File: src/rtl/var_delay_buffer_pkg.sv
// Shared definitions for the variable-delay buffer: delay-port width
// derivation and the clamp applied to requested delays.
package var_delay_buffer_pkg;

    // Width needed to hold any delay value from 0 up to max_delay inclusive.
    function automatic int delay_width(input int max_delay);
        return $clog2(max_delay + 1);
    endfunction

    // Map a requested delay onto the legal range 1..max_delay.
    // A request of 0 would select no stage at all, so it becomes 1.
    function automatic int clamp_delay(input int req, input int max_delay);
        if (req < 1) begin
            return 1;
        end else if (req > max_delay) begin
            return max_delay;
        end
        return req;
    endfunction

endpackage

File: src/rtl/var_delay_buffer_stage.sv
// One physical stage of the delay line: an enabled register holding the
// sample data together with its valid tag.
module delay_stage #(
    parameter int W = 9
) (
    input  logic         clk,
    input  logic         rst,
    input  logic         en_i,
    input  logic [W-1:0] d_i,
    output logic [W-1:0] q_o
);

    logic [W-1:0] data_q;

    // Capture the incoming word when enabled; clear asynchronously on reset.
    always_ff @(posedge clk or posedge rst) begin
        if (rst) begin
            data_q <= '0;
        end else if (en_i) begin
            data_q <= d_i;
        end
    end

    assign q_o = data_q;

endmodule

File: src/rtl/var_delay_buffer.sv
// Variable-delay buffer: a fixed chain of MAX_DELAY stages with a runtime
// selectable output tap. A configuration load picks a new tap, wipes the
// valid tags so stale samples never appear, and restarts the fill counter.
module var_delay_buffer
    import var_delay_buffer_pkg::*;
#(
    parameter  int WIDTH         = 8,
    parameter  int MAX_DELAY     = 16,
    parameter  int DEFAULT_DELAY = 2,
    localparam int DW            = delay_width(MAX_DELAY)
) (
    input  logic             clk,
    input  logic             rst,
    input  logic             en,
    input  logic [WIDTH-1:0] d_in,
    input  logic             d_in_valid,
    input  logic [DW-1:0]    cfg_delay,
    input  logic             cfg_load,
    output logic [WIDTH-1:0] d_out,
    output logic             d_out_valid,
    output logic             primed,
    output logic [DW-1:0]    cur_delay
);

    // Each stage word is {data, valid}; valid sits in bit 0.
    localparam int SW = WIDTH + 1;

    logic [SW-1:0] stage_d [MAX_DELAY];
    logic [SW-1:0] stage_q [MAX_DELAY];
    logic          stage_en;
    logic [DW-1:0] cur_delay_d, cur_delay_q;
    logic [DW-1:0] fill_cnt_d, fill_cnt_q;
    logic [SW-1:0] tap;

    // A load must touch every stage (to drop valid tags) even with en low.
    assign stage_en = en | cfg_load;

    // Stage inputs: on a load each stage reloads its own data with the valid
    // tag cleared, so the incoming sample is dropped; otherwise shift by one.
    always_comb begin
        if (cfg_load) begin
            stage_d[0] = {stage_q[0][SW-1:1], 1'b0};
        end else begin
            stage_d[0] = {d_in, d_in_valid};
        end
        for (int k = 1; k < MAX_DELAY; k++) begin
            if (cfg_load) begin
                stage_d[k] = {stage_q[k][SW-1:1], 1'b0};
            end else begin
                stage_d[k] = stage_q[k-1];
            end
        end
    end

    for (genvar g = 0; g < MAX_DELAY; g++) begin : g_stage
        delay_stage #(
            .W (SW)
        ) u_stage (
            .clk  (clk),
            .rst  (rst),
            .en_i (stage_en),
            .d_i  (stage_d[g]),
            .q_o  (stage_q[g])
        );
    end

    // Next active delay and fill count: a load restarts filling at the new
    // delay; enabled cycles count up until the pipeline is full.
    always_comb begin
        cur_delay_d = cur_delay_q;
        fill_cnt_d  = fill_cnt_q;
        if (cfg_load) begin
            cur_delay_d = DW'(clamp_delay(int'(cfg_delay), MAX_DELAY));
            fill_cnt_d  = '0;
        end else if (en && (fill_cnt_q < cur_delay_q)) begin
            fill_cnt_d = fill_cnt_q + DW'(1);
        end
    end

    // Control registers, returning to the default delay on reset.
    always_ff @(posedge clk or posedge rst) begin
        if (rst) begin
            cur_delay_q <= DW'(DEFAULT_DELAY);
            fill_cnt_q  <= '0;
        end else begin
            cur_delay_q <= cur_delay_d;
            fill_cnt_q  <= fill_cnt_d;
        end
    end

    // Output tap: select stage[cur_delay-1] straight from the registers.
    always_comb begin
        tap = '0;
        for (int k = 0; k < MAX_DELAY; k++) begin
            if (cur_delay_q == DW'(k + 1)) begin
                tap = stage_q[k];
            end
        end
    end

    assign d_out       = tap[SW-1:1];
    assign d_out_valid = tap[0];
    assign primed      = (fill_cnt_q == cur_delay_q);
    assign cur_delay   = cur_delay_q;

endmodule

File: config.mk
export PLATFORM = ihp-sg13g2
export DESIGN_NAME = var_delay_buffer
export DESIGN_NICKNAME = d
export VERILOG_FILES = /design/src/rtl/var_delay_buffer_pkg.sv /design/src/rtl/var_delay_buffer_stage.sv /design/src/rtl/var_delay_buffer.sv
export SDC_FILE = /design/constraint.sdc
export NUM_CORES = 1
export LEC_CHECK = 0
export ABC_AREA = 0
export BUFFER_PORTS_ARGS = -buffer_cell sg13g2_buf_4
export CAP_MARGIN = 40
export CORE_ASPECT_RATIO = 1.5
export CORE_MARGIN = 24
export CORE_UTILIZATION = 35
export DETAILED_ROUTE_END_ITERATION = 8
export HOLD_SLACK_MARGIN = 0.08
export MAX_ROUTING_LAYER = Metal4
export PLACE_DENSITY = 0.56
export SYNTH_ARGS = -nofsm -noshare
export SYNTH_HDL_FRONTEND = slang
export SYNTH_HIERARCHICAL = 1
export SYNTH_SLANG_ARGS = --single-unit
File: constraint.sdc
create_clock -name clk -period 4.2 [get_ports clk]
set_input_delay 0.84 -clock clk [delete_from_list [all_inputs] [get_ports clk]]
set_output_delay 0.84 -clock clk [all_outputs]
set_load 0.01 [all_outputs]
# Word-level counts from Yosys, hierarchy flattened

Index checks and enable logic that the tools add are counted.

Bitwise gates (word level): 2
Reductions and logical operators: 3
Eq/ne operators: 17
$add $sub $neg: 1
$lt $le $gt $ge: 3
Mux-type cells: 40

Operators by type and width:

| cell                                                        | number |
|---|---|
| two-way mux 9 bit                                           | 16 |
| == test 5 x 4 -> 1 bit (second input constant)              | 8 |
| two-way mux 5 bit                                           | 5 |
| == test 5 x 3 -> 1 bit (second input constant)              | 4 |
| two-way mux 1 bit                                           | 19 |
| == test 5 x 2 -> 1 bit (second input constant)              | 2 |
| adder 5 x 1 -> 5 bit (second input constant)                | 1 |
| == test 5 x 1 -> 1 bit (second input constant)              | 1 |
| == test 5 bit                                               | 1 |
| == test 5 bit (second input constant)                       | 1 |
| greater-than comparator 5 bit (second input constant)       | 1 |
| less-than comparator 5 x 1 -> 1 bit (second input constant) | 1 |
| less-than comparator 5 bit                                  | 1 |
| AND reduction 2 bit                                         | 1 |
| nonzero test 2 bit                                          | 1 |
| logical AND 1 bit                                           | 1 |
| NOT 1 bit                                                   | 1 |
| OR 1 bit                                                    | 1 |

Logic and storage cells: 100
Input bits: 18
Register bits after elaboration: 154

# Depth between registers and ports, before layout

Gate-level depths: netlist of run 1.

Depth in word-level cells: 17
Gate-level depth with buffers: 7
Depth with buffers taken out: 5

# Modules after synthesis

Netlist of run 1, hierarchy kept.

By module, submodules not included:

| module           | area an instance (um^2) | seq. area each (um^2) | cells an instance | instances |
|---|---|---|---|---|
| delay_stage      | 655.0                   | 440.9                 | 20                | 16 |
| var_delay_buffer | 5328.0                  | 489.9                 | 369               | 1 |

# Worst setup path before layout of run 1

Ideal clock, no wire load.

Path type: input to register
Start: input port cfg_load
End: register g_stage[0].u_stage.data_q[1]
Data arrival time: 2.589 ns
Library setup time: 0.122 ns
Path slack: 1.489 ns
Buffers on the path: 4
Required time: 4.078 ns
Stages: 6
Cell sequence: buf_1 buf_1 buf_1 or2_1 buf_16 mux2_1

Word-level cells in the longest chain between the ends: 2
Elaborated cells on any way between the ends: 3
Those cells by class: bitwise: 2; reduce/logical: 1

RTL lines:

| element                              | line                         | source |
|---|---|---|
| start: declaration                   | var_delay_buffer.sv:18       | `input logic cfg_load,` |
| OR 1 bit                             | var_delay_buffer.sv:36       | `assign stage_en = en \| cfg_load;` |
| named net stage_en                   | var_delay_buffer.sv:30       | `logic stage_en;` |
| AND reduction 2 bit (no source line) | -                            |  |
| end signal: assignment               | var_delay_buffer_stage.sv:20 | `data_q <= d_i;` |
| end: declaration                     | var_delay_buffer_stage.sv:13 | `logic [W-1:0] data_q;` |

The timed path passes the listed nets, and every way through them passes these cells.
A chain may end at the register's enable or synchronous reset.

# Worst setup path in the final report of run 1

Start: register cur_delay_q[1] (netlist: cur_delay[1])
End: output port d_out_valid

Word-level cells in the longest chain between the ends: 17
Elaborated cells on any way between the ends: 32
Those cells by class: eq/ne: 16; mux: 16

RTL lines:

| element                          | line                   | source |
|---|---|---|
| start: declaration               | var_delay_buffer.sv:31 | `logic [DW-1:0] cur_delay_d, cur_delay_q;` |
| start signal: assignment         | var_delay_buffer.sv:83 | `cur_delay_q <= DW'(DEFAULT_DELAY);` |
| start signal: assignment         | var_delay_buffer.sv:86 | `cur_delay_q <= cur_delay_d;` |
| == test 5 x 1 -> 1 bit           | var_delay_buffer.sv:95 | `if (cur_delay_q == DW'(k + 1)) begin` |
| two-way mux 9 bit (15 in series) | var_delay_buffer.sv:95 |  |
| two-way mux 9 bit (*)            | var_delay_buffer.sv:95 |  |
| end: declaration                 | var_delay_buffer.sv:20 | `output logic d_out_valid,` |

Every way passes the cells marked *; elsewhere a longest branch is shown, timed or not.

==> results of run 1 <==
-- worst max-delay path, delay by kind of cell (launching register included) --
kind	cells	cell delay [ps]
flip-flops	1	270
AND/OR/NAND/NOR	3	750
buffers and inverters	3	480
AO/OA/AOI/OAI	1	200
-- cell type report --
cell class	instances	share of cell area
clock buffer	49	0.0868
timing repair buffer	112	0.0603
clock inverter	6	0.00188
inverter	26	0.00827
multi-input combinational	465	0.408
sequential	154	0.435
-- state kept, by name, summed over array words and instances (netlist names) --
register,count
cur_delay,5
fill_cnt_q,5
g_stage.u_stage/q_o,144
-- synth_stat cells (2+ instances only) --
master / count / share of area
a21oi_1: 2 / 0.0011
a221oi_1: 2 / 0.0018
a22oi_1: 71 / 0.049
buf_1: 20 / 0.0092
buf_16: 18 / 0.052
buf_2: 2 / 0.0011
buf_4: 2 / 0.0018
buf_8: 2 / 0.0030
dfrbpq_1: 154 / 0.48
inv_1: 25 / 0.0086
mux2_1: 275 / 0.32
nand2_1: 7 / 0.0032
nand2b_1: 4 / 0.0023
nand2b_2: 2 / 0.0018
nand3_1: 5 / 0.0029
nand3b_1: 2 / 0.0016
nand4_1: 15 / 0.010
nor2_1: 7 / 0.0032
nor2_2: 6 / 0.0041
nor2b_1: 22 / 0.013
nor3_1: 4 / 0.0023
nor3_2: 6 / 0.0062
nor4_2: 6 / 0.0083
o21ai_1: 7 / 0.0040
or2_1: 8 / 0.0046
or3_1: 2 / 0.0016
or4_1: 2 / 0.0018
xnor2_1: 3 / 0.0028
-- metrics by stage --
step	instances	instance area, µm²	hold WS (ps)
2_1_floorplan	689	15800	299
3_3_place_gp	757	15800	318
3_5_place_dp	757	15800	314
4_1_cts	812	17300	326
5_1_grt	812	17300	340
6_report	812	17300	328
-- cells by family (layout without fill, tap and decap cells) --
kind of cell / Yosys count / count (layout)
simple gates: 102 / 102
mux: 276 / 276
buf+inv: 70 / 193
compound gates: 83 / 83
xor+xnor: 4 / 4
flops: 154 / 154
-- final timing paths --
path,slack (ps),depth (start not counted),start,to
worst min-delay path,330,1,g_stage[15].u_stage/q_o[0]$_DFFE_PP0P_,g_stage[15].u_stage/q_o[0]$_DFFE_PP0P_
max in group asynchronous,2920,4,rst,cur_delay[4]$_DFFE_PP0P_
worst min register to register,330,1,g_stage[15].u_stage/q_o[0]$_DFFE_PP0P_,g_stage[15].u_stage/q_o[0]$_DFFE_PP0P_
worst max register to register,2760,6,cur_delay[3]$_DFFE_PP0P_,fill_cnt_q[3]$_DFFE_PP0P_
worst max-delay path,1280,7,cur_delay[1]$_DFFE_PP1P_,d_out_valid
min in group asynchronous,810,2,rst,g_stage[5].u_stage/q_o[7]$_DFFE_PP0P_
-- layer usage --
| layer | share of wire | wire length (µm) | GRT usage |
|---|---|---|---|
| Metal5 | 0 | 0 | - |
| Metal3 | 0.40 | 12300 | 0.0868 |
| Metal4 | 0.031 | 959 | 0.00199 |
| Metal2 | 0.56 | 17200 | 0.165 |
-- power breakdown --
group / internal [mW] / switching [mW]
sequential: 2.74 / 0.408
combinational: 0.610 / 0.275
clock: 1.13 / 0.509
total: 4.48 / 1.19
==> flow_summary_export.csv, run 1 <==
group,metric,value,unit
routing,antenna_left,0,
routing,vias,5890,
clock_network,path_clk_slew,30,ps
synth,avgSynthCellArea,22.9,µm²
critical_path,worst-path-max-fanout,8,
global_route,grt_max_degree,17,
clock_network,cts_buffers,49,
placement,io_buffers,32,
synth,ys_seq_elements,154,
sta,fin_crit,2920,ps
floorplanning,fp.dieArea,68300,µm²
routing,wirelength,30500,µm
clock_network,cts_buffer_depth,3,
floorplanning,core,44500,µm²
routing,drt_iter0_drc,295,
final_layout,multi_input_area,7070,µm²
sta,setup_violations,0,
sta,hold_viol_final,0,
critical_path,slowest_stage,"nor4_2",
sta,fmax,0.342,GHz
pwr,power,5.67,mW
clock_network,clock-root-buffer,"buf_8",
hold_path,min_path_type,"flip-flop to flip-flop",
global_route,gr-total-overflow,0,
final_layout,seq_area,7540,µm²
synth,ys_types,36,
placement,gp_congestion,0.571,
pwr,p_per_area,327,nW/µm²
floorplanning,die_y,308,µm
critical_path,cpPeakStageDelay,550,ps
critical_path,critPathKind,"flip-flop to primary output",
sta,maxSlewHeadroom,0.741,
pwr,ir_drop,2.44,mV
synth,ys_seq_area_frac,0.477,
routing,drcViolationCount,0,
final_layout,antenna_cells,0,
final_layout,layout_commonest_cell,"mux2_1",
synth,synth_comb_area_leader,"multiplexers",
final_layout,final_nets,826,
synth,synth_xor_area_frac,0.00367,
global_route,antenna_found_initial,0,
pwr,power_leakage,1820,nW
final_layout,layout_common_cells,"mux2_1 (275), dfrbpq_1 (154), buf_1 (80), a22oi_1 (71), buf_8 (33)",
clock_network,h-tree-depth,5,
sta,rsz0062_at_grt,"no",
run_status,status,"finished, violations left",
critical_path,cp-start-kind,"flip-flop",
sta,finalSetupTns,0,ps
clock_network,cts_tree,"built",
critical_path,path_cells,"buf_1 -> inv_2 -> nor4_2 -> a22oi_1 -> nand4_1 -> or2_1 -> buf_4",
clock_network,ctsResizeCount,0,
global_route,grt_usage,0.0848,
floorplanning,die_w,222,µm
sta,finalCritPeriodShare,0.696,
floorplanning,io_pins,33,
critical_path,cp-end-kind,"primary output",
clock_network,cts.sinks,154,
clock_network,cts_hold_buf,0,
placement,place_ws,1570,ps
sta,timing.final.ws_setup,1280,ps
final_layout,area_delta_synth_final,9.65,%
sta,worst_pin_slew,650,ps
final_layout,fill_cells,2705,
sta,drv_fanout,1,
routing,wl_per_cell,37.6,µm
critical_path,worstPathRequired,3360,ps
synth,synth_nets,707,
synth,synth_compound_area_frac,0.0565,
clock_network,clock_latency,370,ps
synth,ys_warn_count,19,
final_layout,final_core_utilization,0.389,
synth,syn_area,15800,µm²
job,cap_violations,0,
final_layout,layout-drive-gt1-share,0.128,
critical_path,arrival,2080,ps
routing,firstDrtPassIters,4,
synth,synthCells,689,
sta,finClkSkew,9.75,ps
routing,viasPerCell,7.25,
clock_network,cts_setup_buffers,0,
global_route,grt_pass1_wl,47200,µm
floorplanning,start_util,0.355,
synth,synthSimpleGateAreaFrac,0.0698,
synth,ys.flop_type,"dfrbpq_1",
synth,synth_mux_area_frac,0.317,
global_route,grt_pass1_vias,6166,
run_status,violations,"max-fanout violations",
sta,finalMaxSlewViolations,0,
placement,dp_hpwl,23300,µm
floorplanning,rows,68,
floorplanning,tap-cell-count,0,
Power figures use the tool's default switching activity.
==> run 2, diff against run 1 <==
clock period = 2.9 ns   (was 4.2 ns; I/O delays follow)
==> run 2 against run 1 <==
  * The flow still finishes with violations (max-fanout violations)
  * Final cell count up 0.25%
  * Clock power is 45% higher
  * Hold slack worse by 2.3 ps
  * Setup slack got worse by 930 ps
  * Combinational power up 45%
  * Global-route usage fell by 0.067 points
  * Clock skew down 0.65 ps
  * Sequential share of layout area fell by 0.064 points
  * Count of clock-buffer cells in the layout did not move
  * Register-to-register slack got worse by 1300 ps
  * Wire length is 0.62% lower
  * Core utilization increased by 0.057 points
  * Critical path type unchanged
  * Critical endpoint is now d_out[6]
  * Largest cell class unchanged
  * Largest power group unchanged
  * Highest routed layer unchanged
==> flow_summary_export.csv, run 2 (synthesis results as in run 1) <==
group,metric,value,unit
pwr,p_per_area,474,nW/µm²
final_layout,layout_common_cells,"mux2_1 (275), dfrbpq_1 (154), buf_1 (76), a22oi_1 (71), buf_8 (33)",
critical_path,critPathKind,"flip-flop to primary output",
sta,fin_crit,2550,ps
critical_path,cp-end-kind,"primary output",
clock_network,cts_hold_buf,0,
placement,dp_hpwl,23600,µm
sta,finalCritPeriodShare,0.881,
pwr,pwr-share-seq,0.557,
routing,vias,5804,
routing,firstDrtPassIters,4,
clock_network,cts.sinks,154,
job,cap_violations,0,
clock_network,cts_setup_buffers,0,
routing,drt_iter0_drc,266,
clock_network,cts_buffers,49,
sta,finalSetupTns,0,ps
sta,finClkSkew,9.10,ps
critical_path,arrival,1970,ps
global_route,grt_max_degree,17,
floorplanning,tap-cell-count,0,
critical_path,cp-start-kind,"flip-flop",
sta,maxSlewHeadroom,0.767,
critical_path,regToRegSetupSlack,1430,ps
routing,antenna_left,0,
routing,wirelength,30300,µm
pwr,comb_power_share,0.155,
floorplanning,io_pins,33,
final_layout,area_delta_synth_final,9.81,%
floorplanning,fp.dieArea,68300,µm²
run_status,violations,"max-fanout violations",
floorplanning,core,44500,µm²
hold_path,min_delay_worst_endpoint,"g_stage[15].u_stage/q_o[0]$_DFFE_PP0P_",
routing,drcViolationCount,0,
hold_path,min_path_type,"flip-flop to flip-flop",
critical_path,cpPeakStageDelay,380,ps
global_route,antenna_found_initial,0,
critical_path,worstReg2RegEnd,"fill_cnt_q[3]$_DFFE_PP0P_",
placement,io_buffers,32,
final_layout,antenna_cells,0,
sta,hold_viol_final,0,
pwr,swShare,0.211,
global_route,grt_pass1_vias,6186,
clock_network,cts_buffer_depth,3,
global_route,grt_pass1_wl,46600,µm
pwr,p_int,6.49,mW
floorplanning,die_w,222,µm
pwr,clkPwrFrac,0.288,
final_layout,final_nets,828,
critical_path,worstPathRequired,2320,ps
sta,fmax,0.391,GHz
clock_network,h-tree-depth,5,
sta,drv_fanout,1,
final_layout,largest_register_ff_count,144,
global_route,grt_usage,0.0842,
pwr,p_switching,1.74,mW
placement,gp_congestion,0.647,
clock_network,cts_tree,"built",
critical_path,slowest_stage,"nor3_2",
critical_path,path_cells,"buf_1 -> nand3b_1 -> nor3_2 -> a22oi_1 -> nand4_1 -> or2_1 -> buf_4",
run_status,status,"finished, violations left",
hold_path,hp-start,"g_stage[15].u_stage/q_o[0]$_DFFE_PP0P_",
critical_path,worst-path-max-fanout,8,
floorplanning,die_y,308,µm
sta,worst_pin_slew,583,ps
global_route,gr-total-overflow,0,
critical_path,crit_start,"cur_delay[1]$_DFFE_PP1P_",
sta,setup_violations,0,
clock_network,ctsResizeCount,0,
clock_network,clock_latency,370,ps
routing,viasPerCell,7.13,
sta,timing.final.ws_setup,345,ps
pwr,ir_drop,2.75,mV
floorplanning,rows,68,
final_layout,layout-drive-gt1-share,0.135,
pwr,power_leakage,1820,nW
clock_network,path_clk_slew,30,ps
sta,finalMaxSlewViolations,0,
clock_network,clock-root-buffer,"buf_8",
critical_path,worst-r2r-cell-count,6,
sta,rsz0062_at_grt,"no",
routing,wl_per_cell,37.2,µm
placement,place_ws,737,ps
hold_path,holdPathStages,1,
floorplanning,start_util,0.355,
final_layout,layout_commonest_cell,"mux2_1",
critical_path,timing.rr.start,"cur_delay[3]$_DFFE_PP0P_",
-- run 2: metrics by stage --
step	hold WS, ps	power, mW	utilization	instance area [µm²]	cells
2_1_floorplan	299	5.45	-	15800	689
3_3_place_gp	315	5.81	0.355	15800	759
3_5_place_dp	318	5.88	0.355	15800	759
4_1_cts	326	8.27	0.390	17400	814
5_1_grt	339	8.58	0.390	17400	814
6_report	326	8.23	0.390	17400	814
-- run 2: area by class of cell --
| class | instances | area [µm²] |
|---|---|---|
| clock buffer | 49 | 1500 |
| clock inverter | 6 | 32.7 |
| fill | 2673 | 27200 |
| inverter | 26 | 143 |
| multi-input combinational | 465 | 7070 |
| sequential | 154 | 7540 |
| timing repair buffer | 114 | 1070 |
-- run 2: worst max-delay path: cells and delay by family, from the launching register on --
| family | cells | cell delay, ps |
|---|---|---|
| buffers and inverters | 2 | 320 |
| AO/OA/AOI/OAI | 1 | 170 |
| flip-flops | 1 | 250 |
| AND/OR/NAND/NOR | 4 | 870 |
-- run 2: power by group through the flow --
stage | registers, mW | clock network, mW | logic (mW)
finish | 4.58 | 2.37 | 1.28
global route | 4.68 | 2.50 | 1.39
CTS | 4.58 | 2.40 | 1.29
detailed placement | 4.60 | 0 | 1.28
global placement | 4.57 | 0 | 1.23
floorplan | 4.31 | 0 | 1.14
-- run 2: layer usage --
layer / routed length (µm) / up-vias / GRT usage
Metal5: 0 / - / -
Metal4: 1330 / 0 / 0.00476
Metal3: 12200 / 190 / 0.0866
Metal2: 16800 / 2681 / 0.160
Metal1: - / 2933 / -
-- run 2: how the worst max path moves through the flow --
stage / to / slack, ps / depth (start not counted)
floorplan: g_stage[15].u_stage/q_o[0]$_DFFE_PP0P_ / 450 / 6
global placement: d_out_valid / 760 / 7
detailed placement: d_out[6] / 740 / 7
CTS: d_out[6] / 330 / 7
global route: d_out_valid / 160 / 7
finish: d_out[6] / 350 / 7
==> run 3, diff against run 2 <==
CORE_UTILIZATION = 55   (was 35)
PLACE_DENSITY = 0.79   (was 0.56)
==> run 3 against run 2 <==
  * The run still ends with max-fanout violations unresolved
  * Sequential cell count stayed put
  * Clock power about the same
  * Hold slack improved by 12 ps
  * Wire length shrank 1.7%
  * Via count increased by 5.9%
  * Fmax is 0.50% higher
  * Critical path depth stayed put
  * Non-clock buffer count decreased by 1
  * Total power up 0.71%
  * Sequential share of layout area about the same
  * Highest routed layer unchanged
==> flow_summary_export.csv, run 3 (synthesis results as in run 1) <==
group,metric,value,unit
routing,drt_iter0_drc,494,
global_route,grt_usage,0.119,
global_route,antenna_found_initial,0,
final_layout,area_delta_synth_final,9.78,%
global_route,grt_pass1_vias,6148,
clock_network,clock_latency,370,ps
pwr,comb_power_share,0.158,
critical_path,path_cells,"buf_1 -> nand3b_1 -> nor3_2 -> a22oi_1 -> nand4_1 -> or2_1 -> buf_4",
routing,antenna_left,0,
critical_path,worst-path-max-fanout,8,
clock_network,cts_setup_buffers,0,
pwr,ir_drop,5.56,mV
global_route,metal4_usage,0.00353,
sta,setup_violations,0,
sta,maxSlewHeadroom,0.797,
pwr,power_leakage,825,nW
final_layout,final_nets,827,
sta,finalSetupTns,0,ps
routing,vias,6147,
final_layout,antenna_cells,0,
floorplanning,tap-cell-count,0,
sta,drv_fanout,1,
final_layout,layout_common_cells,"mux2_1 (275), dfrbpq_1 (154), buf_1 (77), a22oi_1 (71)",
global_route,grt_max_degree,17,
global_route,grt-busiest-layer,"Metal2",
global_route,gr-total-overflow,0,
sta,finalCritPeriodShare,0.877,
floorplanning,io_pins,33,
placement,dp_hpwl,22900,µm
pwr,p_per_area,477,nW/µm²
pwr,swShare,0.217,
floorplanning,rows,54,
final_layout,largest_register_ff_count,144,
critical_path,worstPathRequired,2320,ps
floorplanning,die_w,186,µm
clock_network,cts.sinks,154,
critical_path,slowest_stage,"nor3_2",
clock_network,cts_buffer_depth,3,
clock_network,path_clk_slew,20,ps
critical_path,worst-path-buf-inv,2,
floorplanning,start_util,0.560,
critical_path,cp_top_family,"simple AND/OR/NAND/NOR gates",
clock_network,h-tree-depth,5,
floorplanning,fp.dieArea,47700,µm²
final_layout,layout_commonest_cell,"mux2_1",
clock_network,cts_tree,"built",
run_status,status,"finished, violations left",
clock_network,ctsResizeCount,0,
pwr,clkPwrFrac,0.286,
floorplanning,die_y,256,µm
routing,drcViolationCount,0,
placement,io_buffers,32,
sta,rsz0062_at_grt,"no",
pwr,power,8.29,mW
sta,fmax,0.393,GHz
final_layout,fin_cells,813,
routing,wirelength,29800,µm
sta,hold_ws,338,ps
final_layout,seq_area,7540,µm²
run_status,violations,"max-fanout violations",
critical_path,cp-end-kind,"primary output",
critical_path,cpPeakStageDelay,380,ps
final_layout,fill_cells,1302,
global_route,use_metal2,0.240,
pwr,pwr-share-seq,0.556,
sta,fin_crit,2540,ps
routing,firstDrtPassIters,4,
placement,dp.cells,758,
global_route,metal3_usage,0.115,
final_layout,multi_input_area,7070,µm²
floorplanning,core,28200,µm²
critical_path,critPathKind,"flip-flop to primary output",
global_route,grt_pass1_wl,46400,µm
critical_path,arrival,1960,ps
clock_network,cts_buffers,49,
pwr,p_switching,1.80,mW
clock_network,cts_hold_buf,0,
critical_path,cp-start-kind,"flip-flop",
routing,viasPerCell,7.56,
routing,wl_per_cell,36.6,µm
final_layout,layout-drive-gt1-share,0.133,
placement,gp_congestion,0.619,
sta,finClkSkew,9.60,ps
clock_network,clock-root-buffer,"buf_8",
sta,worst_pin_slew,509,ps
sta,hold_viol_final,0,
pwr,p_int,6.49,mW
job,cap_violations,0,
sta,finalMaxSlewViolations,0,
hold_path,min_path_type,"flip-flop to flip-flop",
==> run 3: cell count changes in the layout (fill, tap and decap cells not counted), sizes merged <==
cell,before,now
buf,163,162
==> run 3: worst paths after layout <==
kind                                                        from                                     to  slack, ps  cells past startpoint
min reg2reg                g_stage[6].u_stage/q_o[0]$_DFFE_PP0P_  g_stage[6].u_stage/q_o[0]$_DFFE_PP0P_        340                      1
max reg2reg                             cur_delay[4]$_DFFE_PP0P_              fill_cnt_q[3]$_DFFE_PP0P_       1490                      6
max in group asynchronous                                    rst  g_stage[9].u_stage/q_o[6]$_DFFE_PP0P_       1870                      4
max                                     cur_delay[1]$_DFFE_PP1P_                            d_out_valid        360                      7
min in group asynchronous                                    rst  g_stage[5].u_stage/q_o[8]$_DFFE_PP0P_        560                      2
min                        g_stage[6].u_stage/q_o[0]$_DFFE_PP0P_  g_stage[6].u_stage/q_o[0]$_DFFE_PP0P_        340                      1
==> run 3: per-stage QoR <==
step	cell area [µm²]	worst slack [ps]	util
after floorplan	15800	449	-
after global placement	15800	860	0.561
after detailed placement	15800	806	0.561
after CTS	17400	366	0.615
after global routing	17400	214	0.615
final	17400	358	0.615
==> run 3: layout make-up <==
class,instances,area share
Clock inverter,6,0.00188
Clock buffer,49,0.0867
Inverter,26,0.00826
Multi-Input combinational cell,465,0.407
Sequential cell,154,0.435
Timing Repair Buffer,113,0.0614
==> run 3: power groups by stage <==
stage | combinational, mW | clock (mW) | sequential, mW
floorplan | 1.14 | 0 | 4.31
global placement | 1.23 | 0 | 4.58
detailed placement | 1.29 | 0 | 4.62
CTS | 1.31 | 2.38 | 4.60
global route | 1.41 | 2.48 | 4.69
finish | 1.31 | 2.37 | 4.61
==> run 3: per-layer routing <==
metal,vias to the layer above,wire length [µm]
Metal3,275,11300
Metal2,2929,16600
Metal1,2943,-
Metal5,-,0
Metal4,0,1800
